[src/rtl/dmem_arb_pkg.sv]
// dmem_arb_pkg: shared state type, port indices and default starvation limit
// for the data-memory arbiter.
package dmem_arb_pkg;

    typedef enum logic [1:0] {
        IDLE,
        CPU,
        DBG,
        DBG_LOCK
    } arb_state_e;

    localparam logic PORT_CPU     = 1'b0;
    localparam logic PORT_DBG     = 1'b1;
    localparam int   MAX_WAIT_DEF = 8;

endpackage

[src/rtl/dmem_arb_rtag.sv]
// dmem_arb_rtag: two-stage read-tag pipeline (valid + owner) that steers the
// 1-cycle-latency memory read data back to the port that issued the read.
module dmem_arb_rtag
    import dmem_arb_pkg::*;
#(
    parameter int DW = 32
) (
    input  logic          clk,
    input  logic          rst_n,
    input  logic          issue_i,
    input  logic          owner_i,
    input  logic [DW-1:0] m_rdata_i,
    output logic          c_rvalid_o,
    output logic [DW-1:0] c_rdata_o,
    output logic          d_rvalid_o,
    output logic [DW-1:0] d_rdata_o
);

    logic          v1_q, o1_q, v2_q, o2_q;
    logic [DW-1:0] c_rd_q, d_rd_q;

    // Stage 1 lines up with m_en, stage 2 with the cycle m_rdata is valid.
    always_ff @(posedge clk or negedge rst_n) begin
        if (!rst_n) begin
            v1_q   <= 1'b0;
            o1_q   <= PORT_CPU;
            v2_q   <= 1'b0;
            o2_q   <= PORT_CPU;
            c_rd_q <= '0;
            d_rd_q <= '0;
        end else begin
            v1_q <= issue_i;
            o1_q <= owner_i;
            v2_q <= v1_q;
            o2_q <= o1_q;
            if (c_rvalid_o) c_rd_q <= m_rdata_i;
            if (d_rvalid_o) d_rd_q <= m_rdata_i;
        end
    end

    assign c_rvalid_o = v2_q && (o2_q == PORT_CPU);
    assign d_rvalid_o = v2_q && (o2_q == PORT_DBG);
    assign c_rdata_o  = c_rvalid_o ? m_rdata_i : c_rd_q;
    assign d_rdata_o  = d_rvalid_o ? m_rdata_i : d_rd_q;

endmodule

[src/rtl/dmem_arbiter.sv]
// dmem_arbiter: CPU / debug-loader arbiter onto one clocked data memory with
// locked loader bursts and a starvation guard; DMEM_ARB_STATS_EN adds grant stats.
module dmem_arbiter
    import dmem_arb_pkg::*;
#(
    parameter int AW       = 32,
    parameter int DW       = 32,
    parameter int MAX_WAIT = MAX_WAIT_DEF
) (
    input  logic          clk,
    input  logic          rst_n,
    input  logic          c_req,
    input  logic          c_we,
    input  logic [AW-1:0] c_addr,
    input  logic [DW-1:0] c_wdata,
    output logic          c_gnt,
    output logic          c_rvalid,
    output logic [DW-1:0] c_rdata,
    input  logic          d_req,
    input  logic          d_lock,
    input  logic          d_we,
    input  logic [AW-1:0] d_addr,
    input  logic [DW-1:0] d_wdata,
    output logic          d_gnt,
    output logic          d_rvalid,
    output logic [DW-1:0] d_rdata,
    output logic          m_en,
    output logic          m_we,
    output logic [AW-1:0] m_addr,
    output logic [DW-1:0] m_wdata,
    input  logic [DW-1:0] m_rdata
`ifdef DMEM_ARB_STATS_EN
    ,
    output logic [31:0]   stat_c_cnt,
    output logic [31:0]   stat_d_cnt,
    output logic          stat_force
`endif
);

    localparam int            WW       = $clog2(MAX_WAIT + 1);
    localparam logic [WW-1:0] WAIT_MAX = WW'(MAX_WAIT);

    arb_state_e    state_q, state_d;
    logic [WW-1:0] wcnt_q, wcnt_d;
    logic          locked, starve, c_win, d_win;
    logic          m_en_q, m_we_q, c_gnt_q, d_gnt_q;
    logic [AW-1:0] m_addr_q;
    logic [DW-1:0] m_wdata_q;

    // A starved debug request overrides the CPU once; a lock shuts the CPU out.
    always_comb begin
        locked  = state_q == DBG_LOCK;
        starve  = (wcnt_q == WAIT_MAX) && d_req;
        c_win   = !locked && c_req && !starve;
        d_win   = d_req && !c_win;
        state_d = c_win ? CPU
                : d_win ? (d_lock ? DBG_LOCK : DBG)
                : (locked && d_lock) ? DBG_LOCK : IDLE;
        wcnt_d  = (d_win || !d_req) ? '0
                : (c_win && wcnt_q != WAIT_MAX) ? wcnt_q + WW'(1) : wcnt_q;
    end

    always_ff @(posedge clk or negedge rst_n) begin
        if (!rst_n) begin
            state_q   <= IDLE;
            wcnt_q    <= '0;
            m_en_q    <= 1'b0;
            m_we_q    <= 1'b0;
            m_addr_q  <= '0;
            m_wdata_q <= '0;
            c_gnt_q   <= 1'b0;
            d_gnt_q   <= 1'b0;
        end else begin
            state_q   <= state_d;
            wcnt_q    <= wcnt_d;
            m_en_q    <= c_win || d_win;
            m_we_q    <= c_win ? c_we : (d_win && d_we);
            m_addr_q  <= c_win ? c_addr : d_win ? d_addr : '0;
            m_wdata_q <= c_win ? c_wdata : d_win ? d_wdata : '0;
            c_gnt_q   <= c_win;
            d_gnt_q   <= d_win;
        end
    end

    assign m_en    = m_en_q;
    assign m_we    = m_we_q;
    assign m_addr  = m_addr_q;
    assign m_wdata = m_wdata_q;
    assign c_gnt   = c_gnt_q;
    assign d_gnt   = d_gnt_q;

    dmem_arb_rtag #(.DW(DW)) u_rtag (
        .clk        (clk),
        .rst_n      (rst_n),
        .issue_i    ((c_win && !c_we) || (d_win && !d_we)),
        .owner_i    (d_win ? PORT_DBG : PORT_CPU),
        .m_rdata_i  (m_rdata),
        .c_rvalid_o (c_rvalid),
        .c_rdata_o  (c_rdata),
        .d_rvalid_o (d_rvalid),
        .d_rdata_o  (d_rdata)
    );

`ifdef DMEM_ARB_STATS_EN
    logic [31:0] stat_c_q, stat_d_q;
    logic        force_q;

    always_ff @(posedge clk or negedge rst_n) begin
        if (!rst_n) begin
            stat_c_q <= '0;
            stat_d_q <= '0;
            force_q  <= 1'b0;
        end else begin
            stat_c_q <= stat_c_q + 32'(c_win);
            stat_d_q <= stat_d_q + 32'(d_win);
            force_q  <= d_win && starve && c_req;
        end
    end

    assign stat_c_cnt = stat_c_q;
    assign stat_d_cnt = stat_d_q;
    assign stat_force = force_q;
`endif

endmodule

[config.mk]
export PLATFORM = asap7
export DESIGN_NAME = dmem_arbiter
export DESIGN_NICKNAME = d
export VERILOG_FILES = /design/src/rtl/dmem_arb_pkg.sv /design/src/rtl/dmem_arb_rtag.sv /design/src/rtl/dmem_arbiter.sv
export SDC_FILE = /design/constraint.sdc
export NUM_CORES = 1
export LEC_CHECK = 0
export ABC_CLOCK_PERIOD_IN_PS = 180
export BUFFER_PORTS_ARGS = -buffer_cell BUFx2_ASAP7_75t_R
export CORE_ASPECT_RATIO = 1.5
export CORE_MARGIN = 2
export CORE_UTILIZATION = 44
export CORNER = BC
export DETAILED_ROUTE_END_ITERATION = 7
export PLACE_DENSITY = 0.77
export SLEW_MARGIN = 5
export SYNTH_ARGS = -nofsm -noshare
export SYNTH_HDL_FRONTEND = slang
export SYNTH_SLANG_ARGS = --single-unit
[constraint.sdc]
# times in ps, capacitances in fF
create_clock -name clk -period 180 [get_ports clk]
set_clock_uncertainty 20 [all_clocks]
set_input_delay 9 -clock clk [delete_from_list [all_inputs] [get_ports clk]]
set_output_delay 9 -clock clk [all_outputs]
set_load 1 [all_outputs]
==> flow_summary.json, run 1 <==
{
  "syn-instance-count": 504,
  "setup.worst_path.start_class": "flip-flop",
  "diodes": 0,
  "crit_path_cell_trace": "OR2x6 > BUFx6f > NAND2x1 > OA21x2 > BUFx2",
  "synth_area_leaders": "DFFASRHQNx1 64%, AO32x1 9.2%, OA21x2 7.9%",
  "tightestPinTransition_ps": 114.8,
  "ctsHtreeMaxLevel": 4,
  "cp_slowest_stage_delay_ps": 47,
  "clk_latency_ps": 63,
  "share_of_the_clock_period_used_by_the_worst_path_pct": 129.8,
  "detail_route.drc_violations": 0,
  "final_core_util_pct": 86.04,
  "maximum_vdd_drop_mv": 20.12,
  "ctsLongestPathBuffers": 2,
  "crit_fanout": 12,
  "dp_hpwl_mm": 1.997,
  "synthDominantCellAreaShare_pct": 63.92,
  "cp.arrival_ps": 205,
  "critical-path-slowest-cell": "DFFASRHQNx1",
  "combinational_family_with_the_most_area_after_synthesis": "compound AO/OA/AOI/OAI gates",
  "synth.lib_cells_used.distinct": 23,
  "vias_in_the_first_global_route": 7726,
  "fin_hold_ws_ps": -38.57,
  "finalHoldViolCount": 64,
  "clock_transition_at_the_register_clock_pins_on_the_worst_setup_and_hold_paths_after_cts_ps": 12,
  "place.detailed.instances": 1057,
  "grt_pass1_wl_mm": 4.354,
  "grt_setup_unrepaired": "yes",
  "finish.net_count": 1616,
  "floorplan.initialDensity_pct": 45.42,
  "headroom_to_the_max_slew_limit_pct": 64.12,
  "clock_sink_total": 141,
  "clock.fmax_ghz": 4.281,
  "postRouteAntennaNets": 0,
  "setup.worst_path.class": "flip-flop to primary output",
  "failing_checks": "negative hold slack, negative setup slack",
  "layout.cells.most_common": "BUFx2",
  "port_buffers": 300,
  "final_cells": 1584,
  "synthSimpleGateAreaFrac_pct": 8.213,
  "min_path_type": "input port to flip-flop",
  "synth_top_cell_by_area": "DFFASRHQNx1",
  "timing.final.ws_setup_ps": -53.61,
  "grt.total_usage_pct": 10.99,
  "yosysSeqAreaShare_pct": 63.92,
  "place_congestion": 0.5934,
  "routed_wl_mm": 3.989,
  "post_synthesis_xor_xnor_area_fraction_pct": 0.3836,
  "io_pins": 301,
  "fin_area_um2": 158.4,
  "cp_data_required_time_ps": 151,
  "netlist_area_um2": 83.62,
  "routedWlPerCell_um": 2.518,
  "die_y_um": 20.88,
  "dpl-instance-area_um2": 115.3,
  "gr-total-overflow": 0,
  "fin_setup_tns_ps": -3332,
  "die-area_um2": 318.6,
  "grt_start_max_net_pins": 75,
  "power.density_nw_per_um2": 24920,
  "synth_warnings": 1,
  "synth-seq-cells": 141,
  "fp.dieW_um": 15.26,
  "avgViaCountPerCell": 6.427,
  "clock_tree_from_tritoncts": "done",
  "timing.max_cap.violations": 0,
  "synth_compound_area_share_pct": 18.10,
  "route.vias.total": 10180,
  "numCtsBuffers": 17,
  "layout.cells.most_common_list": "754 x BUFx2, 141 x DFFASRHQNx1, 141 x TIEHIx1, 105 x INVx1, 66 x AO32x1",
  "drive_above_1_share_pct": 63.82,
  "report.final.slew_viol_count": 0,
  "critical_path.endpoint_type": "primary output",
  "area_overhead_vs_synth_pct": 89.43,
  "first_pass_iters": 4,
  "power.static_leakage_nw": 78.20,
  "status": "complete, but fails checks",
  "postSynthAreaPerCell_um2": 0.1659,
  "core-area_um2": 184.1,
  "totalPowerFinal_mw": 3.948,
  "row_count": 61,
  "clockRootBuffer": "BUFx4",
  "finalSetupViolations": 100,
  "drt_iter0_markers": 261,
  "synth_adder_area_share_pct": 0,
  "post-route-min-period_ps": 233.6
}
[cells in the mapped netlist, drive strengths merged]
cell / n
AO32: 66
AND2: 2
XNOR2: 1
NAND2: 33
NOR2: 2
AO22: 1
OA21: 65
DFFASRHQN: 141
OAI21: 2
OR2: 3
AND4: 3
AOI21: 1
AO21: 1
TIEHI: 1
OR3: 33
AND3: 2
XOR2: 1
AO31: 1
BUF: 39
INV: 106
[sequential cells by signal, summed over array words and instances, names as in the netlist]
signal and count:
state_q 2, u_rtag.v2_q 1, c_gnt 1, wcnt_q 4, u_rtag.c_rd_q 32, d_gnt 1
u_rtag.v1_q 1, m_wdata 32, m_en 1, m_addr 32, u_rtag.d_rd_q 32, u_rtag.o2_q 1
m_we 1
[repair_timing]
| item | CTS | global route |
|---|---|---|
| resized for setup | 51 | 7 |
| gates cloned | 3 | 3 |
| endpoints found under the hold margin | 280 | 139 |
| hold buffers | 221 | 265 |
| endpoints found under the setup margin | 66 | 90 |
| setup buffers | 1 | 2 |
| pin swaps | 8 | 20 |
[cell families after synthesis]
kind of cell,count (synthesis)
compound gates,137
xor+xnor,2
buf+inv,145
flops,141
other cells,1
simple gates,78
[layout make-up]
type                    count  area, µm²
tie cells                 141      6.167
multi-input cells         217      22.53
clock inverters             7     0.5540
repair buffers            825      62.64
clock buffers              25      4.855
inverters                 106      4.651
fillers                   586      25.70
well taps                 122      3.558
flip-flops and latches    141      53.45
[per-stage QoR]
step,worst slack (ps),hold slack (ps)
global placement,8.627,-3.773
floorplan,-0.5160,-27.90
global route,-60.72,-40.95
detailed placement,6.962,-3.744
CTS,-50.34,-61.05
finish,-53.61,-38.57
[where the power goes]
| group | internal [mW] | total, mW | switching (mW) | leakage, nW |
|---|---|---|---|---|
| clock network | 0.770 | 1.26 | 0.495 | 4.98 |
| registers | 1.26 | 1.35 | 0.0889 | 16.5 |
| logic | 0.760 | 1.33 | 0.570 | 56.7 |
[worst paths after layout]
kind	start	end	slack (ps)	cells past startpoint
worst max-delay path	u_rtag.o2_q$_DFF_PN0_	d_rdata[12]	-54	5
worst min-delay path	c_wdata[5]	m_wdata[5]$_DFF_PN0_	-39	4
worst max register to register	wcnt_q[0]$_DFF_PN0_	m_addr[31]$_DFF_PN0_	-10	4
worst min register to register	d_gnt$_DFF_PN0_	u_rtag.o2_q$_DFF_PN0_	14	1
max in group asynchronous	rst_n	m_wdata[29]$_DFF_PN0_	56	8
min in group asynchronous	rst_n	u_rtag.c_rd_q[15]$_DFF_PN0_	10	7
[routing by layer]
layer	up-vias	wire (µm)	GRT usage (%)
M7	-	6	0
M6	2	0	0
M5	2	346	5.336
M4	275	687	7.416
M3	1364	1996	23.03
M2	5100	952	18.27
M1	3438	-	-
[critical path: cells and delay by family, from the launching register on]
kind / cells / cell delay, ps
buf+inv: 2 / 33
simple gates: 2 / 39
flops: 1 / 47
compound gates: 1 / 19
No activity file was read; power rests on OpenSTA's default activity.
==> run 2, diff against run 1 <==
- ABC_AREA: default -> 1
- CORE_UTILIZATION: 44 -> 45
- PLACE_DENSITY: 0.77 -> 0.78
==> run 2 against run 1 <==
- the flow still finishes with violations (negative hold slack, negative setup slack)
- sequential cell count unchanged
- global-route usage up 0.30 points
- routed wire length grew 20%
- utilization up 6.1 points
- synthesized area increased by 8.0%
- critical path depth increased by 1
- worst setup slack worse by 14 ps
==> flow_summary.json, run 2 <==
{
  "crit_path_cell_trace": "INVx1 > NOR2x1 > BUFx3 > NOR2x1 > AO21x1 > BUFx2",
  "first_pass_iters": 4,
  "cp.arrival_ps": 218,
  "postSynthAreaPerCell_um2": 0.1508,
  "timing.max_cap.violations": 0,
  "clockRootBuffer": "BUFx4",
  "synth-seq-cells": 141,
  "row_count": 63,
  "port_buffers": 300,
  "synthDominantCellAreaShare_pct": 59.19,
  "clk_latency_ps": 64,
  "power.density_nw_per_um2": 22380,
  "finish.net_count": 1808,
  "place_congestion": 0.5691,
  "synth_top_cell_by_area": "DFFASRHQNx1",
  "cp_slowest_stage_delay_ps": 44,
  "status": "complete, but fails checks",
  "drive_above_1_share_pct": 61.83,
  "yosys.cell_count.top_type": "NAND2x1",
  "vias_in_the_first_global_route": 8434,
  "yosysSeqAreaShare_pct": 59.19,
  "synth.lib_cells_used.distinct": 17,
  "layout.cells.most_common_list": "800 x BUFx2, 141 x DFFASRHQNx1, 141 x TIEHIx1, 137 x NAND2x1, 76 x INVx1",
  "finalHoldViolCount": 66,
  "endpoint_of_the_worst_slack_reg_to_reg_timing_path": "m_wdata[19]$_DFF_PN0_",
  "post-route-min-period_ps": 247.2,
  "setup.worst_path.class": "flip-flop to primary output",
  "clock.fmax_ghz": 4.046,
  "grt_setup_unrepaired": "yes",
  "ctsLongestPathBuffers": 2,
  "dp_hpwl_mm": 2.048,
  "headroom_to_the_max_slew_limit_pct": 58.72,
  "die-area_um2": 332.3,
  "share_of_the_clock_period_used_by_the_worst_path_pct": 137.3,
  "min_path_type": "input port to flip-flop",
  "finalSetupViolations": 138,
  "netlist_area_um2": 90.31,
  "gr-total-overflow": 0,
  "final_cells": 1779,
  "power.share.switching_pct": 32.55,
  "p_int_mw": 2.722,
  "clock_sink_total": 141,
  "path_common_cell": "NOR2x1",
  "clock_transition_at_the_register_clock_pins_on_the_worst_setup_and_hold_paths_after_cts_ps": 12,
  "reg2regPathDepth": 8,
  "drt_iter0_markers": 283,
  "postRouteAntennaNets": 0,
  "total_switching_power_mw": 1.313,
  "tightestPinTransition_ps": 132.1,
  "numCtsBuffers": 17,
  "avgViaCountPerCell": 6.383,
  "layout.cells.most_common": "BUFx2",
  "critical-path-slowest-cell": "DFFASRHQNx1",
  "cp_data_required_time_ps": 151,
  "synth_warnings": 1,
  "r2r_setup_slack_ps": -30,
  "area_overhead_vs_synth_pct": 99.64,
  "ctsHtreeMaxLevel": 4,
  "place.detailed.instances": 1165,
  "final_core_util_pct": 92.15,
  "detail_route.drc_violations": 0,
  "routedWlPerCell_um": 2.699,
  "crit_fanout": 4,
  "grt.total_usage_pct": 11.29,
  "critical_path.endpoint_type": "primary output",
  "failing_checks": "negative hold slack, negative setup slack",
  "route.vias.total": 11360,
  "synth.cells.most_frequent": "204 x NAND2x1, 141 x DFFASRHQNx1, 77 x INVx1, 73 x NOR2x1, 65 x AO21x1",
  "setup.worst_path.start_class": "flip-flop",
  "power.static_leakage_nw": 97.38,
  "timing.critical_path.from": "u_rtag.o2_q$_DFF_PN0_",
  "grt_start_max_net_pins": 36,
  "rr_startpoint": "wcnt_q[2]$_DFF_PN0_",
  "io_pins": 301,
  "clock_tree_from_tritoncts": "done",
  "grt_pass1_wl_mm": 4.624,
  "fin_hold_ws_ps": -38.83,
  "pwr-share-clk_pct": 30.5,
  "timing.final.ws_setup_ps": -67.17,
  "core-area_um2": 195.6,
  "ys_async_sr_fraction_pct": 100.0,
  "synth_top_flop_cell": "DFFASRHQNx1",
  "diodes": 0,
  "routed_wl_mm": 4.802,
  "report.final.slew_viol_count": 0,
  "totalPowerFinal_mw": 4.035,
  "die_y_um": 21.35,
  "seq_power_share_pct": 32.4,
  "power.combinational.fraction_pct": 37.1,
  "floorplan.initialDensity_pct": 46.16,
  "synth_area_leaders": "DFFASRHQNx1 59%, NAND2x1 20%, NOR2x1 7.1%",
  "fp.dieW_um": 15.57,
  "worst_setup_slack_after_placement_ps": -6.405,
  "maximum_vdd_drop_mv": 12.14,
  "capturing_instance_or_port_of_the_critical_path": "c_rdata[23]",
  "syn-instance-count": 599
}
-- run 2: changes by cell type in the layout (fill, tap and decap cells not counted), moves of 3 or more --
cell     delta
OA21x2     -65
AO32x1     -66
BUFx12f    +14
NOR2x1     +64
BUFx3      +18
BUFx2      +46
OR3x1      -33
NAND2x2    +66
NOR2x2      +9
INVx1      -29
NAND2x1   +105
AO21x1     +64
AND4x1      -3
-- run 2: power groups by stage --
| stage | sequential [mW] | combinational [mW] | clock (mW) |
|---|---|---|---|
| after CTS | 1.29 | 1.17 | 1.20 |
| after detailed placement | 1.31 | 0.940 | 0 |
| after global routing | 1.31 | 1.53 | 1.25 |
| after floorplan | 1.30 | 0.510 | 0 |
| after global placement | 1.30 | 0.932 | 0 |
| final | 1.31 | 1.50 | 1.23 |
-- run 2: worst max-delay path, delay by kind of cell (launching register included) --
kind,cells,cell delay (ps)
and+or+nand+nor,2,34
AOI/OAI and AO/OA,1,21
buffers and inverters,3,56
DFF,1,44
-- run 2: cell families after synthesis --
| group | count (synthesis) | share of synthesized area, % |
|---|---|---|
| and+or+nand+nor | 280 | 27.12 |
| DFF | 141 | 59.19 |
| buffers and inverters | 106 | 6.442 |
| AOI/OAI and AO/OA | 69 | 6.845 |
| other | 1 | 0.04843 |
| xor gates and xnor gates | 2 | 0.3552 |
-- run 2: layer usage --
metal	share of wire (%)	vias up	GRT usage (%)	wire, µm
M7	0.27	-	0	13
M6	0.021	4	0	1
M5	8.0	6	6.399	383
M4	17	251	7.073	840
M3	50	1581	24.47	2398
M2	24	5796	17.42	1165
M1	-	3717	-	-
-- run 2: cell type report --
cell class                      count  area (µm²)
Timing Repair Buffer              910       72.83
Fill cell                         439       15.35
Clock inverter                      8      0.6415
Multi-Input combinational cell    353       35.66
Sequential cell                   141       53.45
Inverter                           77       3.383
Tie cell                          141       6.167
Tap cell                          126       3.674
Clock buffer                       23       4.491
-- run 2: worst min-delay path by stage --
stage | slack (ps) | depth (start not counted) | end | startpoint
floorplan | -28 | 0 | c_gnt$_DFF_PN0_ | rst_n
global placement | 4 | 3 | state_q[1]$_DFF_PN0_ | d_lock
detailed placement | 4 | 3 | state_q[1]$_DFF_PN0_ | d_lock
CTS | -62 | 3 | m_addr[15]$_DFF_PN0_ | c_addr[15]
global route | -39 | 5 | m_wdata[12]$_DFF_PN0_ | d_wdata[12]
finish | -39 | 5 | m_addr[28]$_DFF_PN0_ | c_addr[28]
-- run 2: metrics by stage --
| stage | hold WS (ps) | setup TNS, ps | cell area (µm²) |
|---|---|---|---|
| 2_1_floorplan | -27.90 | -3.393 | 96.46 |
| 5_1_grt | -39.32 | -5834 | 180.3 |
| 4_1_cts | -62.44 | -3905 | 152.3 |
| 3_3_place_gp | 3.528 | -137.0 | 123.3 |
| 6_report | -38.83 | -5445 | 180.3 |
| 3_5_place_dp | 3.840 | -210.3 | 123.3 |
-- run 2: repair_timing --
action                     4_1_cts  5_1_grt
setup buffers                    9       11
hold endpoints to repair       280      107
setup endpoints to repair      134      137
gates cloned                    12       10
hold buffers                   244      299
gates resized for setup         91       94
pin swaps                       24       85
==> run 3, diff against run 2 <==
- ABC_CLOCK_PERIOD_IN_PS: 180 -> 250
- CORE_MARGIN: 2 -> 1
- CORE_UTILIZATION: 45 -> 48
- PLACE_DENSITY: 0.78 -> 0.79
- clock period: 180 -> 250 ps (I/O delays scaled with it)
==> run 3 against run 2 <==
- largest cell class unchanged
- first-iteration DRC count fell by 40%
- sequential share of layout area rose by 2.7 points
- design area fell by 8.2%
- critical path depth rose by 2
- routed wire length fell by 20%
- count of clock-buffer cells in the layout fell by 1
- the run still ends with negative hold slack, negative setup slack unresolved
- utilization fell by 1.8 points
- via count fell by 8.4%
- combinational power fell by 37%
- die area fell by 25%
- critical endpoint is now m_addr[23]$_DFF_PN0_
- non-clock buffer count fell by 67
==> flow_summary.json, run 3 (same netlist as run 2, synthesis figures left out) <==
{
  "status": "complete, but fails checks",
  "failing_checks": "negative hold slack, negative setup slack",
  "grt_start_max_net_pins": 54,
  "grt.total_usage_pct": 12.73,
  "io_pins": 301,
  "fin_hold_ws_ps": -53.72,
  "core-area_um2": 183.2,
  "routed_wl_mm": 3.851,
  "numCtsBuffers": 17,
  "area_overhead_vs_synth_pct": 83.26,
  "clock_tree_from_tritoncts": "done",
  "headroom_to_the_max_slew_limit_pct": 55.71,
  "final_cells": 1707,
  "route.vias.total": 10410,
  "gr-total-overflow": 0,
  "die-area_um2": 248.1,
  "hold-path-cell-count": 2,
  "cp_slowest_stage_delay_ps": 50,
  "reg2regPathDepth": 8,
  "fin_area_um2": 165.5,
  "detail_route.drc_violations": 0,
  "floorplan.initialDensity_pct": 49.29,
  "routedWlPerCell_um": 2.256,
  "place.detailed.instances": 1146,
  "groute.layer.m4.usage_pct": 6.771,
  "min_path_type": "input port to flip-flop",
  "fillerInstances": 506,
  "critical_path.top_delay_family": "buffers and inverters",
  "layout.cells.most_common_list": "824 x BUFx2, 204 x NAND2x1, 141 x DFFASRHQNx1, 141 x TIEHIx1, 77 x INVx1",
  "groute.layer.m2.usage_pct": 22.34,
  "clock_sink_total": 141,
  "power.density_nw_per_um2": 16780,
  "avgViaCountPerCell": 6.095,
  "critical-path-slowest-cell": "DFFASRHQNx1",
  "m3_usage_pct": 27.59,
  "clk_latency_ps": 63,
  "ctsLongestPathBuffers": 2,
  "tightestPinTransition_ps": 141.7,
  "setup.worst_path.class": "flip-flop to flip-flop",
  "share_of_the_clock_period_used_by_the_worst_path_pct": 101.2,
  "worst_min_delay_path_endpoint": "u_rtag.c_rd_q[4]$_DFF_PN0_",
  "endpoint_of_the_worst_slack_reg_to_reg_timing_path": "m_addr[23]$_DFF_PN0_",
  "maximum_vdd_drop_mv": 12.61,
  "diodes": 0,
  "worst_hold_startpoint": "m_rdata[4]",
  "timing.final.ws_setup_ps": -2.920,
  "r2r_setup_slack_ps": -3,
  "report.final.slew_viol_count": 0,
  "critical_path.endpoint_type": "flip-flop",
  "fp.dieW_um": 13.20,
  "fin_setup_tns_ps": -4.520,
  "setup.worst_path.start_class": "flip-flop",
  "power.static_leakage_nw": 85.46,
  "drt_iter0_markers": 170,
  "cp_data_required_time_ps": 277,
  "layer_carrying_the_most_global_route_usage": "M3",
  "die_y_um": 18.80,
  "clockRootBuffer": "BUFx4",
  "crit_path_cell_trace": "OAI21x1 > BUFx2 > AOI21x1 > BUFx6f > NAND2x1 > BUFx2 > NAND2x1 > BUFx2",
  "clock.fmax_ghz": 3.954,
  "ctsHtreeMaxLevel": 4,
  "post-route-min-period_ps": 252.9,
  "worst_setup_slack_after_placement_ps": 49.30,
  "timing.max_cap.violations": 0,
  "grt_pass1_wl_mm": 3.976,
  "rr_startpoint": "state_q[1]$_DFF_PN0_",
  "cp.arrival_ps": 280,
  "port_buffers": 300,
  "drive_above_1_share_pct": 55.52,
  "place_congestion": 0.5487,
  "finish.net_count": 1739,
  "path_common_cell": "BUFx2",
  "first_pass_iters": 4,
  "dpl-instance-area_um2": 121.3,
  "finalSetupViolations": 2,
  "vias_in_the_first_global_route": 7974,
  "grt_setup_unrepaired": "yes",
  "dp_hpwl_mm": 1.654,
  "path_buf_inv": 4,
  "crit_fanout": 53,
  "clock_transition_at_the_register_clock_pins_on_the_worst_setup_and_hold_paths_after_cts_ps": 13,
  "row_count": 61,
  "finalHoldViolCount": 103,
  "totalPowerFinal_mw": 2.777,
  "postRouteAntennaNets": 0,
  "layout.cells.most_common": "BUFx2"
}
==> run 3: cell types whose count changed in the layout (fill, tap and decap cells not counted), sizes merged <==
| cell | change |
|---|---|
| INV | +2 |
| BUF | -68 |
| NOR2 | -2 |
==> run 3: per-layer routing <==
| layer | vias to the layer above | routed length, µm |
|---|---|---|
| M1 | 3578 | - |
| M2 | 5271 | 968 |
| M3 | 1294 | 1969 |
| M4 | 262 | 594 |
| M5 | 0 | 318 |
| M6 | 0 | 0 |
| M7 | - | 0 |
==> run 3: cell type report <==
| type | count | area [µm²] | area share [%] |
|---|---|---|---|
| multi-input combinational | 351 | 31.11 | 18.80 |
| clock buffer | 22 | 4.374 | 2.643 |
| inverter | 77 | 3.368 | 2.035 |
| tap | 122 | 3.558 | 2.150 |
| tie | 141 | 6.167 | 3.727 |
| clock inverter | 10 | 0.9040 | 0.5462 |
| timing repair buffer | 843 | 62.56 | 37.80 |
| sequential | 141 | 53.45 | 32.30 |
==> run 3: worst max path at each step <==
stage	to	startpoint	cells past startpoint	slack, ps
after floorplan	m_addr[27]$_DFF_PN0_	wcnt_q[2]$_DFF_PN0_	8	66
after global placement	c_rdata[22]	u_rtag.o2_q$_DFF_PN0_	6	52
after detailed placement	c_rdata[25]	u_rtag.o2_q$_DFF_PN0_	6	49
after CTS	c_rdata[12]	u_rtag.v2_q$_DFF_PN0_	5	6
after global routing	c_rdata[17]	u_rtag.v2_q$_DFF_PN0_	5	-4
final	m_addr[23]$_DFF_PN0_	state_q[1]$_DFF_PN0_	8	-3
==> run 3: where the power goes <==
group | switching [mW] | internal (mW) | leakage (nW)
logic | 0.437 | 0.507 | 64.7
registers | 0.0712 | 0.865 | 16.0
clock network | 0.383 | 0.515 | 4.85
==> run 3: metrics by stage <==
step / hold WS, ps / util, %
finish: -53.72 / 90.33
global placement: 5.378 / 66.23
detailed placement: 5.696 / 66.23
global route: -55.46 / 90.33
floorplan: -24.40 / -
CTS: -57.70 / 78.84
==> run 3: worst reg2reg max path: stages, from the launching register on <==
cell and delay [ps]:
DFFASRHQNx1 50, OAI21x1 14, BUFx2 20, AOI21x1 14, BUFx6f 29, NAND2x1 49, BUFx2 19, NAND2x1 9
BUFx2 14
==> run 3: repair_timing <==
action	in CTS	in global routing
setup buffers	4	1
hold endpoints to repair	280	139
hold buffers	238	286
setup endpoints to repair	53	6
pin swaps	1	1
resized for setup	2	1
